$ cat src/rtl/mc_control_unit.sv
// ---------------------------------------------------------------------------
// mc_control_unit
// Multicycle control FSM for the `processing` datapath. Decodes the IR and the
// ALU status flags and drives every datapath control strobe/select. Memory
// wait states are absorbed by an internal down-counter loaded on entry to the
// FETCH, LD_WAIT and EXC_WAIT states.
//
// Optional feature (compile-time macro MC_OVERFLOW_EXC_EN):
//   defined   -> ARITH_COMPL of an overflowing R-type ADD/SUB or ADDI
//                suppresses the register write and traps to EXC_OVERFLOW.
//   undefined -> alu_overflow is ignored and the write always happens.
//
// Parameters:
//   IMEM_WAIT  extra cycles between IMemRead and IR capture (0..15)
//   DMEM_WAIT  extra cycles for data/exception-vector reads (0..15)
//
// Ports:
//   clk, reset             clock, asynchronous active-high reset
//   instruction[31:0]      IR contents
//   alu_equal/greater/less/overflow   ALU status flags
//   PCWrite, PCWriteCond, PCWriteState, PCSource[1:0]   PC control
//   ALUSrcA/ALUSrcB/MemToReg/LoadSplice/StoreSplice[1:0], ALUOp[3:0]
//   LoadAOut, RegWrite, LoadRegA, LoadRegB, DMemOp, LoadMDR, IMemRead, IRWrite
//   IntCause, CauseWrite, EPCWrite, DataMemSrc   exception control
//   Halted                 sticky halt indicator
//   state_out[4:0]         current state encoding (debug)
// ---------------------------------------------------------------------------
module mc_control_unit #(
  parameter int IMEM_WAIT = 1,
  parameter int DMEM_WAIT = 1
) (
  input  logic        clk,
  input  logic        reset,
  input  logic [31:0] instruction,
  input  logic        alu_equal,
  input  logic        alu_greater,
  input  logic        alu_less,
  input  logic        alu_overflow,
  output logic        PCWrite,
  output logic        PCWriteCond,
  output logic        PCWriteState,
  output logic [1:0]  PCSource,
  output logic [1:0]  ALUSrcA,
  output logic [1:0]  ALUSrcB,
  output logic [1:0]  MemToReg,
  output logic [1:0]  LoadSplice,
  output logic [1:0]  StoreSplice,
  output logic [3:0]  ALUOp,
  output logic        LoadAOut,
  output logic        RegWrite,
  output logic        LoadRegA,
  output logic        LoadRegB,
  output logic        DMemOp,
  output logic        LoadMDR,
  output logic        IMemRead,
  output logic        IRWrite,
  output logic        IntCause,
  output logic        CauseWrite,
  output logic        EPCWrite,
  output logic        DataMemSrc,
  output logic        Halted,
  output logic [4:0]  state_out
);

  // Opcodes
  localparam logic [6:0] OP_LD        = 7'b0000011;
  localparam logic [6:0] OP_TYPE_S    = 7'b0100011;
  localparam logic [6:0] OP_IMM_ARITH = 7'b0010011;
  localparam logic [6:0] OP_TYPE_R    = 7'b0110011;
  localparam logic [6:0] OP_TYPE_U    = 7'b0110111;
  localparam logic [6:0] OP_TYPE_SB   = 7'b1100011;
  localparam logic [6:0] OP_JAL       = 7'b1101111;
  localparam logic [6:0] OP_JALR      = 7'b1100111;
  localparam logic [6:0] OP_BREAK     = 7'b1110011;

  localparam logic [31:0] HALT_WORD = 32'h00100073;

  // funct3 codes
  localparam logic [2:0] F3_LD   = 3'b011;
  localparam logic [2:0] F3_LW   = 3'b010;
  localparam logic [2:0] F3_LH   = 3'b001;
  localparam logic [2:0] F3_LBU  = 3'b100;
  localparam logic [2:0] F3_SD   = 3'b011;
  localparam logic [2:0] F3_SW   = 3'b010;
  localparam logic [2:0] F3_SH   = 3'b001;
  localparam logic [2:0] F3_SB   = 3'b000;
  localparam logic [2:0] F3_ADD  = 3'b000;
  localparam logic [2:0] F3_SLT  = 3'b010;
  localparam logic [2:0] F3_AND  = 3'b111;
  localparam logic [2:0] F3_SLLI = 3'b001;
  localparam logic [2:0] F3_SRI  = 3'b101;
  localparam logic [2:0] F3_BEQ  = 3'b000;
  localparam logic [2:0] F3_BNE  = 3'b001;
  localparam logic [2:0] F3_BLT  = 3'b100;
  localparam logic [2:0] F3_BGE  = 3'b101;

  localparam logic [5:0] F6_SRAI = 6'b010000;

  // ALU operation codes
  localparam logic [3:0] ALU_AND  = 4'd0;
  localparam logic [3:0] ALU_SUM  = 4'd2;
  localparam logic [3:0] ALU_SUB  = 4'd6;
  localparam logic [3:0] ALU_LESS = 4'd7;
  localparam logic [3:0] ALU_SHL  = 4'd8;
  localparam logic [3:0] ALU_SHR  = 4'd9;
  localparam logic [3:0] ALU_SHRA = 4'd10;

  // Mux selects
  localparam logic [1:0] ALA_PC      = 2'd0;
  localparam logic [1:0] ALA_A       = 2'd1;
  localparam logic [1:0] ALA_ZERO    = 2'd2;
  localparam logic [1:0] ALB_B       = 2'd0;
  localparam logic [1:0] ALB_CONST4  = 2'd1;
  localparam logic [1:0] ALB_IMM     = 2'd2;
  localparam logic [1:0] ALB_IMM2    = 2'd3;
  localparam logic [1:0] PC_ALU_OUT  = 2'd0;
  localparam logic [1:0] PC_ALU_REG  = 2'd1;
  localparam logic [1:0] PC_EXC_VEC  = 2'd2;
  localparam logic [1:0] FW_ALU_OUT  = 2'd0;
  localparam logic [1:0] FW_MDR      = 2'd1;
  localparam logic [1:0] FW_PC_4     = 2'd2;

  // Splice codes
  localparam logic [1:0] SPL_LD  = 2'd0;
  localparam logic [1:0] SPL_LW  = 2'd1;
  localparam logic [1:0] SPL_LH  = 2'd2;
  localparam logic [1:0] SPL_LBU = 2'd3;
  localparam logic [1:0] SPL_SD  = 2'd0;
  localparam logic [1:0] SPL_SW  = 2'd1;
  localparam logic [1:0] SPL_SH  = 2'd2;
  localparam logic [1:0] SPL_SB  = 2'd3;

  localparam int WAIT_MAX = (IMEM_WAIT > DMEM_WAIT) ? IMEM_WAIT : DMEM_WAIT;
  localparam int CNT_W    = (WAIT_MAX < 1) ? 1 : $clog2(WAIT_MAX + 1);

  typedef enum logic [4:0] {
    S_START        = 5'd0,
    S_FETCH        = 5'd1,
    S_DECODE       = 5'd2,
    S_MEM_ADDR     = 5'd3,
    S_LD_WAIT      = 5'd4,
    S_WRITE_BACK   = 5'd5,
    S_STORE        = 5'd6,
    S_EXEC_R       = 5'd7,
    S_EXEC_I       = 5'd8,
    S_EXEC_U       = 5'd9,
    S_ARITH_COMPL  = 5'd10,
    S_BRANCH       = 5'd11,
    S_JUMP_LINK    = 5'd12,
    S_JAL_COMPL    = 5'd13,
    S_JALR_COMPL   = 5'd14,
    S_BRK          = 5'd15,
    S_EXC_OPCODE   = 5'd16,
    S_EXC_OVERFLOW = 5'd17,
    S_EXC_WAIT     = 5'd18,
    S_HALT         = 5'd19
  } state_t;

  state_t             state_q, state_d;
  logic [CNT_W-1:0]   cnt_q, cnt_d;

  logic [6:0] opcode;
  logic [2:0] funct3;
  logic [5:0] funct6;
  logic       funct7_b5;
  logic       branch_cond;
  logic       ovf_trap;
  logic       wait_done;

  assign opcode    = instruction[6:0];
  assign funct3    = instruction[14:12];
  assign funct6    = instruction[31:26];
  assign funct7_b5 = instruction[30];
  assign wait_done = (cnt_q == '0);

`ifdef MC_OVERFLOW_EXC_EN
  // Only signed add/subtract style instructions can raise an overflow trap.
  assign ovf_trap = alu_overflow &&
                    (((opcode == OP_TYPE_R) || (opcode == OP_IMM_ARITH)) &&
                     (funct3 == F3_ADD));
`else
  logic unused_overflow;
  assign unused_overflow = alu_overflow;
  assign ovf_trap        = 1'b0;
`endif

  always_comb begin
    branch_cond = 1'b0;
    case (funct3)
      F3_BEQ:  branch_cond = alu_equal;
      F3_BNE:  branch_cond = ~alu_equal;
      F3_BLT:  branch_cond = alu_less;
      F3_BGE:  branch_cond = alu_greater | alu_equal;
      default: branch_cond = 1'b0;
    endcase
  end

  always_ff @(posedge clk or posedge reset) begin
    if (reset) begin
      state_q <= S_START;
      cnt_q   <= '0;
    end else begin
      state_q <= state_d;
      cnt_q   <= cnt_d;
    end
  end

  // Next state. Wait states hold until the counter reaches zero.
  always_comb begin
    state_d = state_q;
    case (state_q)
      S_START:  state_d = S_FETCH;
      S_FETCH:  if (wait_done) state_d = S_DECODE;
      S_DECODE: begin
        case (opcode)
          OP_LD, OP_TYPE_S: state_d = S_MEM_ADDR;
          OP_IMM_ARITH:     state_d = S_EXEC_I;
          OP_TYPE_R:        state_d = S_EXEC_R;
          OP_TYPE_U:        state_d = S_EXEC_U;
          OP_TYPE_SB:       state_d = S_BRANCH;
          OP_JAL, OP_JALR:  state_d = S_JUMP_LINK;
          OP_BREAK:         state_d = S_BRK;
          default:          state_d = S_EXC_OPCODE;
        endcase
      end
      S_MEM_ADDR:    state_d = (opcode == OP_LD) ? S_LD_WAIT : S_STORE;
      S_LD_WAIT:     if (wait_done) state_d = S_WRITE_BACK;
      S_WRITE_BACK:  state_d = S_FETCH;
      S_STORE:       state_d = S_FETCH;
      S_EXEC_R:      state_d = S_ARITH_COMPL;
      S_EXEC_I:      state_d = S_ARITH_COMPL;
      S_EXEC_U:      state_d = S_ARITH_COMPL;
      S_ARITH_COMPL: state_d = ovf_trap ? S_EXC_OVERFLOW : S_FETCH;
      S_BRANCH:      state_d = S_FETCH;
      S_JUMP_LINK:   state_d = (opcode == OP_JALR) ? S_JALR_COMPL : S_JAL_COMPL;
      S_JAL_COMPL:   state_d = S_FETCH;
      S_JALR_COMPL:  state_d = S_FETCH;
      S_BRK:         state_d = (instruction == HALT_WORD) ? S_HALT : S_EXC_OPCODE;
      S_EXC_OPCODE:  state_d = S_EXC_WAIT;
      S_EXC_OVERFLOW: state_d = S_EXC_WAIT;
      S_EXC_WAIT:    if (wait_done) state_d = S_FETCH;
      S_HALT:        state_d = S_HALT;
      default:       state_d = S_FETCH;
    endcase
  end

  // Counter reloads whenever a waiting state is newly entered, so the first
  // cycle in that state already sees the full wait count.
  always_comb begin
    cnt_d = wait_done ? '0 : cnt_q - 1'b1;
    if (state_d != state_q) begin
      case (state_d)
        S_FETCH:               cnt_d = CNT_W'(IMEM_WAIT);
        S_LD_WAIT, S_EXC_WAIT: cnt_d = CNT_W'(DMEM_WAIT);
        default:               ;
      endcase
    end
  end

  // Moore outputs; reset forces the idle values combinationally.
  always_comb begin
    PCWrite     = 1'b0;
    PCWriteCond = 1'b0;
    PCSource    = 2'd0;
    ALUSrcA     = 2'd0;
    ALUSrcB     = 2'd0;
    MemToReg    = 2'd0;
    LoadSplice  = 2'd0;
    StoreSplice = 2'd0;
    ALUOp       = ALU_SUM;
    LoadAOut    = 1'b0;
    RegWrite    = 1'b0;
    LoadRegA    = 1'b0;
    LoadRegB    = 1'b0;
    DMemOp      = 1'b0;
    LoadMDR     = 1'b0;
    IMemRead    = 1'b0;
    IRWrite     = 1'b0;
    IntCause    = 1'b0;
    CauseWrite  = 1'b0;
    EPCWrite    = 1'b0;
    DataMemSrc  = 1'b0;
    Halted      = 1'b0;
    if (!reset) begin
      case (state_q)
        S_FETCH: begin
          IMemRead = 1'b1;
          if (wait_done) begin
            IRWrite  = 1'b1;
            PCWrite  = 1'b1;
            PCSource = PC_ALU_OUT;
            ALUSrcA  = ALA_PC;
            ALUSrcB  = ALB_CONST4;
            ALUOp    = ALU_SUM;
          end
        end
        S_DECODE: begin
          LoadRegA = 1'b1;
          LoadRegB = 1'b1;
          LoadAOut = 1'b1;
          ALUSrcA  = ALA_PC;
          ALUSrcB  = ALB_IMM2;
          ALUOp    = ALU_SUM;
        end
        S_MEM_ADDR: begin
          ALUSrcA  = ALA_A;
          ALUSrcB  = ALB_IMM;
          ALUOp    = ALU_SUM;
          LoadAOut = 1'b1;
        end
        S_LD_WAIT: begin
          DMemOp  = 1'b0;
          LoadMDR = wait_done;
        end
        S_WRITE_BACK: begin
          RegWrite = 1'b1;
          MemToReg = FW_MDR;
          case (funct3)
            F3_LW:   LoadSplice = SPL_LW;
            F3_LH:   LoadSplice = SPL_LH;
            F3_LBU:  LoadSplice = SPL_LBU;
            F3_LD:   LoadSplice = SPL_LD;
            default: LoadSplice = SPL_LD;
          endcase
        end
        S_STORE: begin
          DMemOp = 1'b1;
          case (funct3)
            F3_SW:   StoreSplice = SPL_SW;
            F3_SH:   StoreSplice = SPL_SH;
            F3_SB:   StoreSplice = SPL_SB;
            F3_SD:   StoreSplice = SPL_SD;
            default: StoreSplice = SPL_SD;
          endcase
        end
        S_EXEC_R: begin
          ALUSrcA  = ALA_A;
          ALUSrcB  = ALB_B;
          LoadAOut = 1'b1;
          case (funct3)
            F3_ADD:  ALUOp = funct7_b5 ? ALU_SUB : ALU_SUM;
            F3_SLT:  ALUOp = ALU_LESS;
            F3_AND:  ALUOp = ALU_AND;
            default: ALUOp = ALU_SUM;
          endcase
        end
        S_EXEC_I: begin
          ALUSrcA  = ALA_A;
          ALUSrcB  = ALB_IMM;
          LoadAOut = 1'b1;
          case (funct3)
            F3_ADD:  ALUOp = ALU_SUM;
            F3_SLT:  ALUOp = ALU_LESS;
            F3_SLLI: ALUOp = ALU_SHL;
            F3_SRI:  ALUOp = (funct6 == F6_SRAI) ? ALU_SHRA : ALU_SHR;
            default: ALUOp = ALU_SUM;
          endcase
        end
        S_EXEC_U: begin
          ALUSrcA  = ALA_ZERO;
          ALUSrcB  = ALB_IMM;
          ALUOp    = ALU_SUM;
          LoadAOut = 1'b1;
        end
        S_ARITH_COMPL: begin
          MemToReg = FW_ALU_OUT;
          RegWrite = ~ovf_trap;
        end
        S_BRANCH: begin
          PCWriteCond = 1'b1;
          PCSource    = PC_ALU_REG;
          ALUSrcA     = ALA_A;
          ALUSrcB     = ALB_B;
          ALUOp       = ALU_SUB;
        end
        S_JUMP_LINK: begin
          RegWrite = 1'b1;
          MemToReg = FW_PC_4;
        end
        S_JAL_COMPL: begin
          PCWrite  = 1'b1;
          PCSource = PC_ALU_REG;
        end
        S_JALR_COMPL: begin
          PCWrite  = 1'b1;
          PCSource = PC_ALU_OUT;
          ALUSrcA  = ALA_A;
          ALUSrcB  = ALB_IMM2;
          ALUOp    = ALU_SUM;
        end
        S_EXC_OPCODE, S_EXC_OVERFLOW: begin
          IntCause   = (state_q == S_EXC_OVERFLOW);
          CauseWrite = 1'b1;
          EPCWrite   = 1'b1;
          DataMemSrc = 1'b1;
          DMemOp     = 1'b0;
          ALUSrcA    = ALA_PC;
          ALUSrcB    = ALB_CONST4;
          ALUOp      = ALU_SUB;
        end
        S_EXC_WAIT: begin
          DataMemSrc = 1'b1;
          if (wait_done) begin
            PCWrite  = 1'b1;
            PCSource = PC_EXC_VEC;
          end
        end
        S_HALT:  Halted = 1'b1;
        default: ;
      endcase
    end
  end

  assign PCWriteState = PCWrite | (PCWriteCond & branch_cond);
  assign state_out    = reset ? 5'd0 : 5'(state_q);

endmodule

$ cat config.mk
export PLATFORM = asap7
export DESIGN_NAME = mc_control_unit
export DESIGN_NICKNAME = d
export VERILOG_FILES = /design/src/rtl/mc_control_unit.sv
export SDC_FILE = /design/constraint.sdc
export NUM_CORES = 1
export LEC_CHECK = 0
export ABC_AREA = 1
export BUFFER_PORTS_ARGS = -buffer_cell BUFx2_ASAP7_75t_R
export CAP_MARGIN = 40
export CORE_UTILIZATION = 50
export CORNER = WC
export CTS_BUF_LIST = BUFx8_ASAP7_75t_R
export DETAILED_ROUTE_END_ITERATION = 12
export PLACE_DENSITY_LB_ADDON = 0.25
export SLEW_MARGIN = 10
export SYNTH_ARGS = -nofsm -noshare
export SYNTH_HDL_FRONTEND = slang
export SYNTH_SLANG_ARGS = --single-unit
$ cat constraint.sdc
# times in ps, capacitances in fF
create_clock -name clk -period 530 [get_ports clk]
set_input_delay 53 -clock clk [delete_from_list [all_inputs] [get_ports clk]]
set_output_delay 53 -clock clk [all_outputs]
set_load 1 [all_outputs]
Yosys cells after proc, flatten, opt, wreduce, memory -nomap -nowiden. Index checks and enable logic that the tools add are counted. Widths: inputs -> output; s select.

Bits in registers: 6. Logic and storage cells: 125.

Add/subtract/negate cells: 1. Muxes and demuxes: 62. Reductions and logical operators: 16. Bitwise operators: 5. Eq/ne operators: 39.

Operators with widths (count): $pmux 5 s10 (1); $eq 5x4->1 const B (8); $pmux 5 s7 (1); $eq 32x21->1 const B (1); $mux 1 (30); $eq 7x7->1 const B (4); $mux 2 (13); $eq 5x3->1 const B (5); $eq 5x5->1 const B (5); $pmux 4 s3 (2); $eq 7x6->1 const B (3); $mux 5 (4); $reduce_or 3->1 (6); $reduce_or 2->1 (7); $pmux 2 s2 (3); $pmux 2 s3 (2); $eq 5x1->1 const B (2); $eq 5x2->1 const B (2); $reduce_or 5->1 (2); $eq 3x3->1 const B (3); $pmux 3 s3 (1); $pmux 2 s4 (1); $eq 7x2->1 const B (1); $eq 7x5->1 const B (1); other kinds (13) (15).

Logic depth before layout (Yosys ltp). Gate-level depths: netlist of run 1.

Word-level depth: 8. Gate-level depth with buffers: 12.

Worst setup path after synthesis of run 1. Ideal clock, no wire load.

Kind: reg2reg. Start point: register state_q[0]. End point: register cnt_q. Setup slack: 60.8 ps. Library setup time: 36.5 ps. Cell stages (with the launch flop): 11. Data required time: 493.5 ps. Arrival time: 432.7 ps. Buffers on the path: 0. Clock period less this slack: 469.2 ps. Cells stage by stage: DFFASRHQNx1 > NOR2x2 > NAND3x1 > NOR2x1 > NAND2x1 > OAI21x1 > INVx1 > AOI21x1 > OAI21x1 > NOR2x1 > AOI21x1.

Cells in the longest elaborated chain, start to end: 7.

RTL lines: start: declaration (line 159) `state_t state_q, state_d;`; start signal: assignment (line 203) `state_q <= state_d;`; $eq 5x4->1, or another cell as far along (line 211) `case (state_q)`; $reduce_or 3->1 (no line) or $reduce_or 2->1 (tied branches); $pmux 5 s10 (line 211); $eq 5x3->1, or another cell as far along (line 252) `case (state_d)`; $reduce_or 3->1 (no line); $mux 1 (line 252); $mux 1 (*) (line 251) `if (state_d != state_q) begin`; named net cnt_d (line 160) `logic [CNT_W-1:0] cnt_q, cnt_d;`; end signal: assignment (line 204) `cnt_q <= cnt_d;`; end: declaration (line 160).

The timed path passes the listed nets; every way through them passes the cells marked *.

Worst setup path in the final report of run 1.
Start point: register state_q[4]. End point: output port PCWriteState.

Cells in the longest elaborated chain, start to end: 5.

RTL lines: $eq 5x4->1, or another cell as far along (line 285) `case (state_q)`; $reduce_or 2->1 (no line) or $mux 1 (tied branches); $pmux 1 s2 or $mux 1 (tied branches) (line 285, 284); $mux 1 or $and 1x1->1 (tied branches) (line 284, 414); $or 1x1->1 (*) (line 414) `assign PCWriteState = PCWrite | (PCWriteCond & branch_cond);`; end: declaration (line 41) `output logic PCWriteState,`.

Every way passes the cells marked *; elsewhere a longest branch is shown, timed or not.

==> flow_summary.ini, run 1 <==
[drt]
routed-via-count = 2346
drtPass1Iterations = 3
ant_nets = 0
wl_um = 567
dr.first_iter.drc_count = 4
wl_per_cell_um = 1.41
via_per_inst = 5.85
post-route-drc-count = 0

[global_route]
grt_pass1_wl_um = 961
grt_pass1_vias = 2290
grt.overflow.total = 0
grt_max_degree = 17
gr-usage-all-layers = 0.0825

[timing]
slew_viol_final = 0
min_period_ps = 518
setup_viol_count_final = 0
finClkSkew_ps = 0.804
fin_tns_setup_ps = 0
timing.fmax_mhz = 1930
relSlewSlack = 0.516
holdWs_ps = 81.2
timing.final.crit_share = 0.978
hold_viol_final = 0
worst_pin_slew_ps = 155
rsz0062_at_grt = false

[setup_path]
end_kind = primary output
path_cells = BUFx3 > BUFx6f > INVx2 > NOR2x1 > AND3x1 > AND2x2 > OR3x1 > AO21x1 > BUFx2
cp_slowest_cell = DFFASRHQNx1
cp.arrival_ps = 465
critPathTopFamily = simple AND/OR/NAND/NOR gates
reg2reg_depth = 13
r2r_end = cnt_q
crit_fanout = 4
critPathKind = reg -> out
r2r_slack_ps = 41
path_buf_inv = 4
path_depth = 9
cp-start-kind = register
reg2reg_from = state_q[4]
cp.required_ps = 477
slowest_delay_ps = 100

[logic_synthesis]
synthFlopType = DFFASRHQNx1
netlist_area_sq_um = 27.1
async_reset_ff_frac = 1.00
synth_seq_cells = 6
yosys.cell_types.count = 33
synthSimpleGateAreaFrac = 0.584
yosysSeqAreaShare = 0.0840
ys_top_cells_by_area = NOR2x1, NAND2x1, DFFASRHQNx1
avgSynthCellArea_sq_um = 0.103
yosysTopAreaCell = NOR2x1
synth_top_area_frac = 0.158
yosys_warnings = 1
synth-xor-area-share = 0.0188
netlist_instances = 263
synthAdderAreaFrac = 0
synth_compound_area_frac = 0.180
synth_comb_area_leader = simple AND/OR/NAND/NOR gates

[final_layout]
area_delta_synth_final_pct = 28.6
multi_input_area_sq_um = 21.2
fin_area_sq_um = 34.8
utilization = 0.681
regArea_sq_um = 2.27
nNetsFinal = 389
drive_gt1_frac = 0.395
antenna_cells = 0
fillCellCount = 329

[floorplan]
fp.dieArea_sq_um = 87.6
rows = 26
die_x_um = 9.36
fp.dieH_um = 9.36
fp.coreArea_sq_um = 51.2
initial_core_util = 0.529
io_pins = 75

[clock_tree]
h-tree-depth = 1
clkSinkCount = 6
hold_buffers = 0
cts_made_buffers = 3
cts.root.buffer_cell = BUFx8
clock_latency_ps = 57
cts_buffer_depth = 2
cts_tree = done
clkTransAtPathRegs_ps = 14

[hold_path]
hold-path-endpoint = state_q[3]
hold_start = instruction[4]
worstHoldPathCells = 4
hold_path_class = in -> reg

[placed_design]
gp_congestion = 0.547
dp_hpwl_um = 504
portBuffers = 73
post_dp_cell_area_sq_um = 33.4

[pwr]
pwr_density_cell_nw_per_um2 = 7120
cellLeakagePower_nw = 418
ir_drop_v = 0.00222

[job]
maxCapViolCount = 0

[outcome]
status = completed
[power breakdown]
group	total (W)	switching [W]	internal (W)
clock network	0.0000187	0.00000378	0.0000149
logic	0.000207	0.000120	0.0000864
registers	0.0000224	0.00000465	0.0000178
[cell type report]
type / count / area share
inverters: 45 / 0.0624
flip-flops and latches: 6 / 0.0653
well taps: 52 / 0.0435
multi-input cells: 199 / 0.610
clock buffers: 3 / 0.0151
repair buffers: 90 / 0.196
tie cells: 6 / 0.00753
[cell usage after synthesis, types with 3 or more instances]
cell type / instances
AO21x1: 8
INVx2: 4
AND3x1: 19
NOR2x1: 49
NAND2x1: 33
DFFASRHQNx1: 6
OA21x2: 5
AND2x2: 9
NOR2x2: 6
OA211x2: 3
NAND3x1: 10
NAND2x2: 6
INVx1: 38
AOI21x1: 13
OR3x1: 8
NOR3x1: 6
BUFx2: 8
OAI21x1: 10
[placed cells by master (no fill, tap or decap), types with 5 or more instances in the layout]
cell type	n
OR3x1	8
OAI21x1	10
INVx1	38
AND3x1	19
DFFASRHQNx1	6
AOI21x1	13
AND2x2	9
OA21x2	5
NOR2x1	49
NAND3x1	10
BUFx2	83
NAND2x1	32
AO21x1	8
NOR2x2	6
NOR3x1	6
NAND2x2	7
TIEHIx1	6
[stage by stage]
step,instances,power [W],setup slack (ps)
6_report,401,0.000248,11.5
5_1_grt,401,0.000259,1.49
4_1_cts,400,0.000247,0.270
3_5_place_dp,389,0.000218,16.0
3_3_place_gp,389,0.000217,21.0
2_1_floorplan,268,0.000192,60.8
[metal layers]
| metal | GRT usage | routed length [um] | part of all wire | vias up |
|---|---|---|---|---|
| M3 | 0.169 | 273 | 0.48 | 141 |
| M2 | 0.183 | 215 | 0.38 | 1178 |
| M6 | 0 | 0 | 0 | 0 |
| M5 | 0.0250 | 23 | 0.041 | 0 |
| M4 | 0.0206 | 54 | 0.095 | 36 |
| M7 | 0 | 0 | 0 | - |
| M1 | - | - | - | 991 |
[state kept, by name (all words and copies together), names as in the netlist]
name,flops
state_q,5
cnt_q,1
[worst max path at each step]
stage                         endpoint  startpoint
final                     PCWriteState  state_q[4]
after global routing      PCWriteState  state_q[4]
after global placement    PCWriteState  state_q[4]
after floorplan                  cnt_q  state_q[0]
after CTS                 PCWriteState  state_q[3]
after detailed placement  PCWriteState  state_q[4]
[worst min-delay path, delay by kind of cell]
kind / cells / cell delay (ps)
buffers and inverters: 1 / 28
AO/OA/AOI/OAI: 2 / 47
AND/OR/NAND/NOR: 1 / 27
[timing repair]
action / CTS / global route
resized for setup: 2 / 3
setup endpoints to repair: 3 / 2
setup buffers: 8 / 1
pin swaps: 3 / 1
[kinds of logic after synthesis]
| kind of cell | count (synthesis) |
|---|---|
| simple gates | 153 |
| flops | 6 |
| buf+inv | 57 |
| xor+xnor | 3 |
| compound gates | 43 |
| other cells | 1 |
(Power assumes the default switching activity.)
==> run 2: changes to the inputs <==
--- a/config.mk
+++ b/config.mk
@@ -10,10 +10,10 @@
 export CAP_MARGIN = 40
 export CORE_UTILIZATION = 50
 export CORNER = WC
-export CTS_BUF_LIST = BUFx8_ASAP7_75t_R
 export DETAILED_ROUTE_END_ITERATION = 12
 export PLACE_DENSITY_LB_ADDON = 0.25
-export SLEW_MARGIN = 10
+export RECOVER_POWER = 100
+export SLEW_MARGIN = 40
 export SYNTH_ARGS = -nofsm -noshare
 export SYNTH_HDL_FRONTEND = slang
 export SYNTH_SLANG_ARGS = --single-unit
==> run 2 against run 1 <==
Effect of this change: sequential power barely moved; sequential share of layout area grew 0.14 points; total power fell by 6.7%; maximum frequency shrank 0.32%; highest routed layer unchanged; design area shrank 2.1%; register-to-register slack got worse by 12 ps; worst setup slack got worse by 1.7 ps; die area did not move.
==> flow_summary.ini, run 2 (same netlist as run 1, synthesis figures left out) <==
[setup_path]
cp-start-kind = register
path_buf_inv = 3
critPathTopFamily = simple AND/OR/NAND/NOR gates
end_kind = primary output
critPathKind = reg -> out
path_depth = 8
cp.required_ps = 477
cp.arrival_ps = 467
slowest_delay_ps = 111
path_cells = BUFx2 > NOR2x1 > INVx4 > NOR2x1 > AND3x1 > OR3x1 > AO21x1 > BUFx2
crit_fanout = 5
reg2reg_depth = 11
cp_slowest_cell = DFFASRHQNx1

[final_layout]
area_delta_synth_final_pct = 25.9
final_cell_mix = BUFx2, NOR2x1, INVx1
antenna_cells = 0
fin_area_sq_um = 34.1
drive_gt1_frac = 0.387
largest_reg_flops = 5
final_common_cell = BUFx2
nNetsFinal = 389
largest-register = state_q
largest_registers = state_q x5, cnt_q x1

[pwr]
cellLeakagePower_nw = 403
combPwrFrac = 0.871
internal_power_w = 0.000106
swShare = 0.542
ir_drop_v = 0.00182
pwr_density_cell_nw_per_um2 = 6790
seq_power_share = 0.096
power.share.clock = 0.034
switchingPower_w = 0.000125

[floorplan]
fp.dieArea_sq_um = 87.6
fp.dieH_um = 9.36
fp.coreArea_sq_um = 51.2
die_x_um = 9.36
initial_core_util = 0.529
io_pins = 75
rows = 26

[clock_tree]
cts_buffer_depth = 2
cts_tree = done
hold_buffers = 0
cts_made_buffers = 3
clkTransAtPathRegs_ps = 17
cts.root.buffer_cell = BUFx2
clock_latency_ps = 51
clkSinkCount = 6
h-tree-depth = 1

[timing]
hold_viol_final = 0
worst_pin_slew_ps = 157
slew_viol_final = 0
fin_tns_setup_ps = 0
relSlewSlack = 0.511
finClkSkew_ps = 2.63
setup_viol_count_final = 0
min_period_ps = 520
timing.final.crit_share = 0.981
timing.fmax_mhz = 1920

[placed_design]
portBuffers = 73
post_dp_cell_area_sq_um = 33.4
gp_congestion = 0.547
dp_hpwl_um = 504

[hold_path]
hold_path_class = in -> reg
worstHoldPathCells = 4

[drt]
routed-via-count = 2342
post-route-drc-count = 0
dr.first_iter.drc_count = 11
ant_nets = 0
wl_per_cell_um = 1.42
wl_um = 569
via_per_inst = 5.84
drtPass1Iterations = 3

[global_route]
gr-usage-all-layers = 0.0816
grt_max_degree = 17
grt_pass1_vias = 2288
grt_pass1_wl_um = 960
grt.overflow.total = 0

[outcome]
status = completed

[job]
maxCapViolCount = 0
-- run 2: cell count changes in the layout (fill, tap and decap cells not counted) --
cell and change:
NOR3x1 +1, BUFx8 -3, NOR2x2 -2, NOR2x1 +2
BUFx2 +4, BUFx3 +1, AND2x2 +1, BUFx6f -2
AND2x4 -1, NOR3x2 -1
-- run 2: final cells by class --
class                           instances  area, sq um
Fill cell                             342         17.1
Inverter                               45         2.17
Tie cell                                6        0.262
Clock buffer                            3        0.219
Multi-Input combinational cell        199         20.9
Tap cell                               52         1.52
Sequential cell                         6         2.27
Timing Repair Buffer                   90         6.71
-- run 2: final timing paths --
kind                                      from            to  slack, ps
worst max register to register      state_q[4]         cnt_q         29
worst min register to register      state_q[3]         cnt_q        158
worst max-delay path                state_q[1]  PCWriteState         10
max in group asynchronous                reset    state_q[3]        327
min in group asynchronous                reset    state_q[2]        148
worst min-delay path            instruction[4]    state_q[3]         87
-- run 2: repair_timing --
action | in CTS | in global routing
setup endpoints to repair | 3 | 2
gates resized for setup | 0 | 1
pin swaps | 2 | 1
endpoints found under the hold margin | 0 | 0
setup buffers | 8 | 1
-- run 2: through the flow --
step | setup WS [ps] | hold WS (ps) | instances | total power (W) | util
finish | 9.87 | 86.8 | 401 | 0.000231 | 0.666
global route | -2.45 | 89.6 | 401 | 0.000242 | 0.666
CTS | 1.35 | 85.6 | 400 | 0.000235 | 0.670
detailed placement | 16.0 | 142 | 389 | 0.000218 | 0.652
global placement | 21.0 | 143 | 389 | 0.000217 | 0.652
floorplan | 60.8 | 100 | 268 | 0.000192 | -
-- run 2: metal layers --
layer	wire length (um)	track usage	up-vias	share of wire
M2	212	0.183	1157	0.37
M4	57	0.0206	36	0.10
M1	-	-	992	-
M7	0	0	-	0
M3	276	0.170	157	0.49
M6	0	0	0	0
M5	22	0.0191	0	0.039
-- run 2: worst reg2reg max path, stage delays in order (launching register included) --
cell	delay [ps]
DFFASRHQNx1	101
BUFx2	47
BUFx2	36
NOR2x1	50
NAND2x1	44
NAND2x1	40
AOI211x1	29
OAI21x1	36
INVx2	21
AOI21x1	22
OAI21x1	24
AOI21x1	21
-- run 2: power by group through the flow --
stage	clock network, W	registers, W	logic [W]
CTS	0.00000781	0.0000221	0.000205
global placement	0	0.0000260	0.000191
detailed placement	0	0.0000261	0.000192
floorplan	0	0.0000226	0.000169
finish	0.00000776	0.0000221	0.000201
global route	0.00000828	0.0000225	0.000212
==> run 3: changes to the inputs <==
==> constraint.sdc (replaced) <==
# times in ps, capacitances in fF
create_clock -name clk -period 530 [get_ports clk]
set_input_delay 159 -clock clk [delete_from_list [all_inputs] [get_ports clk]]
set_output_delay 159 -clock clk [all_outputs]
set_load 1 [all_outputs]
==> run 3 against run 2 <==
Effect of this change: the flow now finishes with violations (setup timing); clock skew up 0.31 ps; sequential share of layout area down 0.81 points; routed wire length up 5.6%; clock-buffer cell count unchanged; sequential power down 2%; clock power up 2%; total power up 14%; cell count up 12%; global-route usage up 0.67 points; sequential cell count unchanged; critical endpoint unchanged; largest power group unchanged.
==> flow_summary.ini, run 3 (same netlist as run 1, synthesis figures left out) <==
[global_route]
grt.overflow.total = 0
grt-busiest-layer = M3
grt_util_m4 = 0.0272
grt_use_m2 = 0.181
m3_usage = 0.186
grt_pass1_vias = 2519
grt_pass1_wl_mm = 1.03
grt_max_degree = 11
gr-usage-all-layers = 0.0882

[floorplan]
rows = 26
die_x_um = 9.36
fp.dieH_um = 9.36
io_pins = 75
fp.dieArea_sq_um = 87.6
initial_core_util = 0.529
fp.coreArea_sq_um = 51.2

[drt]
wl_per_cell_um = 1.33
post-route-drc-count = 0
ant_nets = 0
routed-wl-m3_um = 293
wl_um = 601
wl_m4_um = 59
dr.first_iter.drc_count = 19
drtPass1Iterations = 3
via_per_inst = 5.55
routed-via-count = 2503
m2_length_um = 216

[clock_tree]
cts_made_buffers = 3
clkTransAtPathRegs_ps = 18
h-tree-depth = 1
cts_tree = done
hold_buffers = 0
clock_latency_ps = 53
cts_buffer_depth = 2
clkSinkCount = 6
cts.root.buffer_cell = BUFx2

[timing]
worst_pin_slew_ps = 75.4
fin_ws_ps = -57.6
relSlewSlack = 0.764
timing.fmax_mhz = 1700
finClkSkew_ps = 2.94
setup_viol_count_final = 24
min_period_ps = 588
rsz0062_at_grt = true
slew_viol_final = 0
timing.final.crit_share = 1.11
hold_viol_final = 0

[pwr]
swShare = 0.510
combPwrFrac = 0.888
internal_power_w = 0.000129
cellLeakagePower_nw = 504
seq_power_share = 0.082
p_total_w = 0.000263
ir_drop_v = 0.00219
switchingPower_w = 0.000134
pwr_density_cell_nw_per_um2 = 6790
power.share.clock = 0.030

[final_layout]
largest_registers = state_q x5, cnt_q x1
final_cell_mix = BUFx2, NOR2x1, INVx1
fin_cells = 451
nNetsFinal = 439
final_common_cell = BUFx2
largest-register = state_q
area_delta_synth_final_pct = 43.3
fillCellCount = 286
largest_reg_flops = 5
drive_gt1_frac = 0.479
antenna_cells = 0

[setup_path]
r2r_end = cnt_q
critPathKind = reg -> out
cp.arrival_ps = 429
reg2reg_from = state_q[1]
cp_slowest_cell = DFFASRHQNx1
reg2reg_depth = 11
slowest_delay_ps = 93
r2r_slack_ps = 18
cp.required_ps = 371
path_cells = BUFx3 > NAND3x2 > NOR2x2 > NAND2x1 > NOR2x1 > AO21x1 > OR3x1 > AO21x1 > BUFx3
crit_fanout = 2
end_kind = primary output
cp-start-kind = register

[placed_design]
dp_cells = 444
preCtsSetupSlack_ps = -50.8
dp_hpwl_um = 552
gp_congestion = 0.532
portBuffers = 73

[hold_path]
hold_path_class = reg -> reg
worstHoldPathCells = 4
hold-path-endpoint = cnt_q
hold_start = state_q[3]

[job]
maxCapViolCount = 0

[outcome]
status = finished with violations
violations = setup timing
## run 3: changes by cell type in the layout (fill, tap and decap cells not counted), sizes merged
cell,change
BUF,+50
## run 3: critical path: cells and delay by family, from the launching register on
family          cells  cell delay [ps]
compound gates      2               70
buf+inv             2               68
flops               1               93
simple gates        5              144
## run 3: what timing repair did
| action | CTS | global route |
|---|---|---|
| pin swaps | 1 | 0 |
| gates resized for setup | 18 | 1 |
| setup buffers | 4 | 0 |
| endpoints found under the setup margin | 26 | 29 |
## run 3: area by class of cell
class                   count  area (sq um)  area share
repair buffers            140          11.0       0.283
multi-input cells         199          21.4       0.550
clock buffers               3         0.219     0.00563
tie cells                   6         0.262     0.00676
flip-flops and latches      6          2.27      0.0586
well taps                  52          1.52      0.0391
inverters                  45          2.20      0.0567
## run 3: per-stage QoR
step / utilization / TNS, ps / cell area, sq um / hold WS (ps)
after floorplan: - / -19.9 / 27.4 / 149
after global placement: 0.741 / -160 / 37.9 / 148
after detailed placement: 0.741 / -172 / 37.9 / 150
after CTS: 0.759 / -722 / 38.9 / 170
after global routing: 0.758 / -1061 / 38.8 / 175
final: 0.758 / -752 / 38.8 / 169
## run 3: worst max path at each step
stage                          startpoint  slack (ps)  depth (start not counted)            to
after detailed placement  instruction[12]         -51                          8  PCWriteState
after global routing           state_q[4]         -71                          9  PCWriteState
after floorplan                state_q[0]         -20                          8  PCWriteState
final                          state_q[4]         -58                          9  PCWriteState
after CTS                      state_q[3]         -56                          9  PCWriteState
after global placement    instruction[12]         -48                          8  PCWriteState
## run 3: per-layer routing
metal | share of wire | vias up
M1 | - | 1091
M2 | 0.36 | 1241
M3 | 0.49 | 131
M4 | 0.098 | 40
M5 | 0.052 | 0
M6 | 0 | 0
M7 | 0 | -
## run 3: power groups by stage
stage           clock [W]  sequential (W)  combinational, W
4_1_cts        0.00000793       0.0000217          0.000235
3_5_place_dp            0       0.0000218          0.000226
5_1_grt        0.00000848       0.0000220          0.000245
3_3_place_gp            0       0.0000218          0.000224
2_1_floorplan           0       0.0000226          0.000170
6_report       0.00000788       0.0000217          0.000234
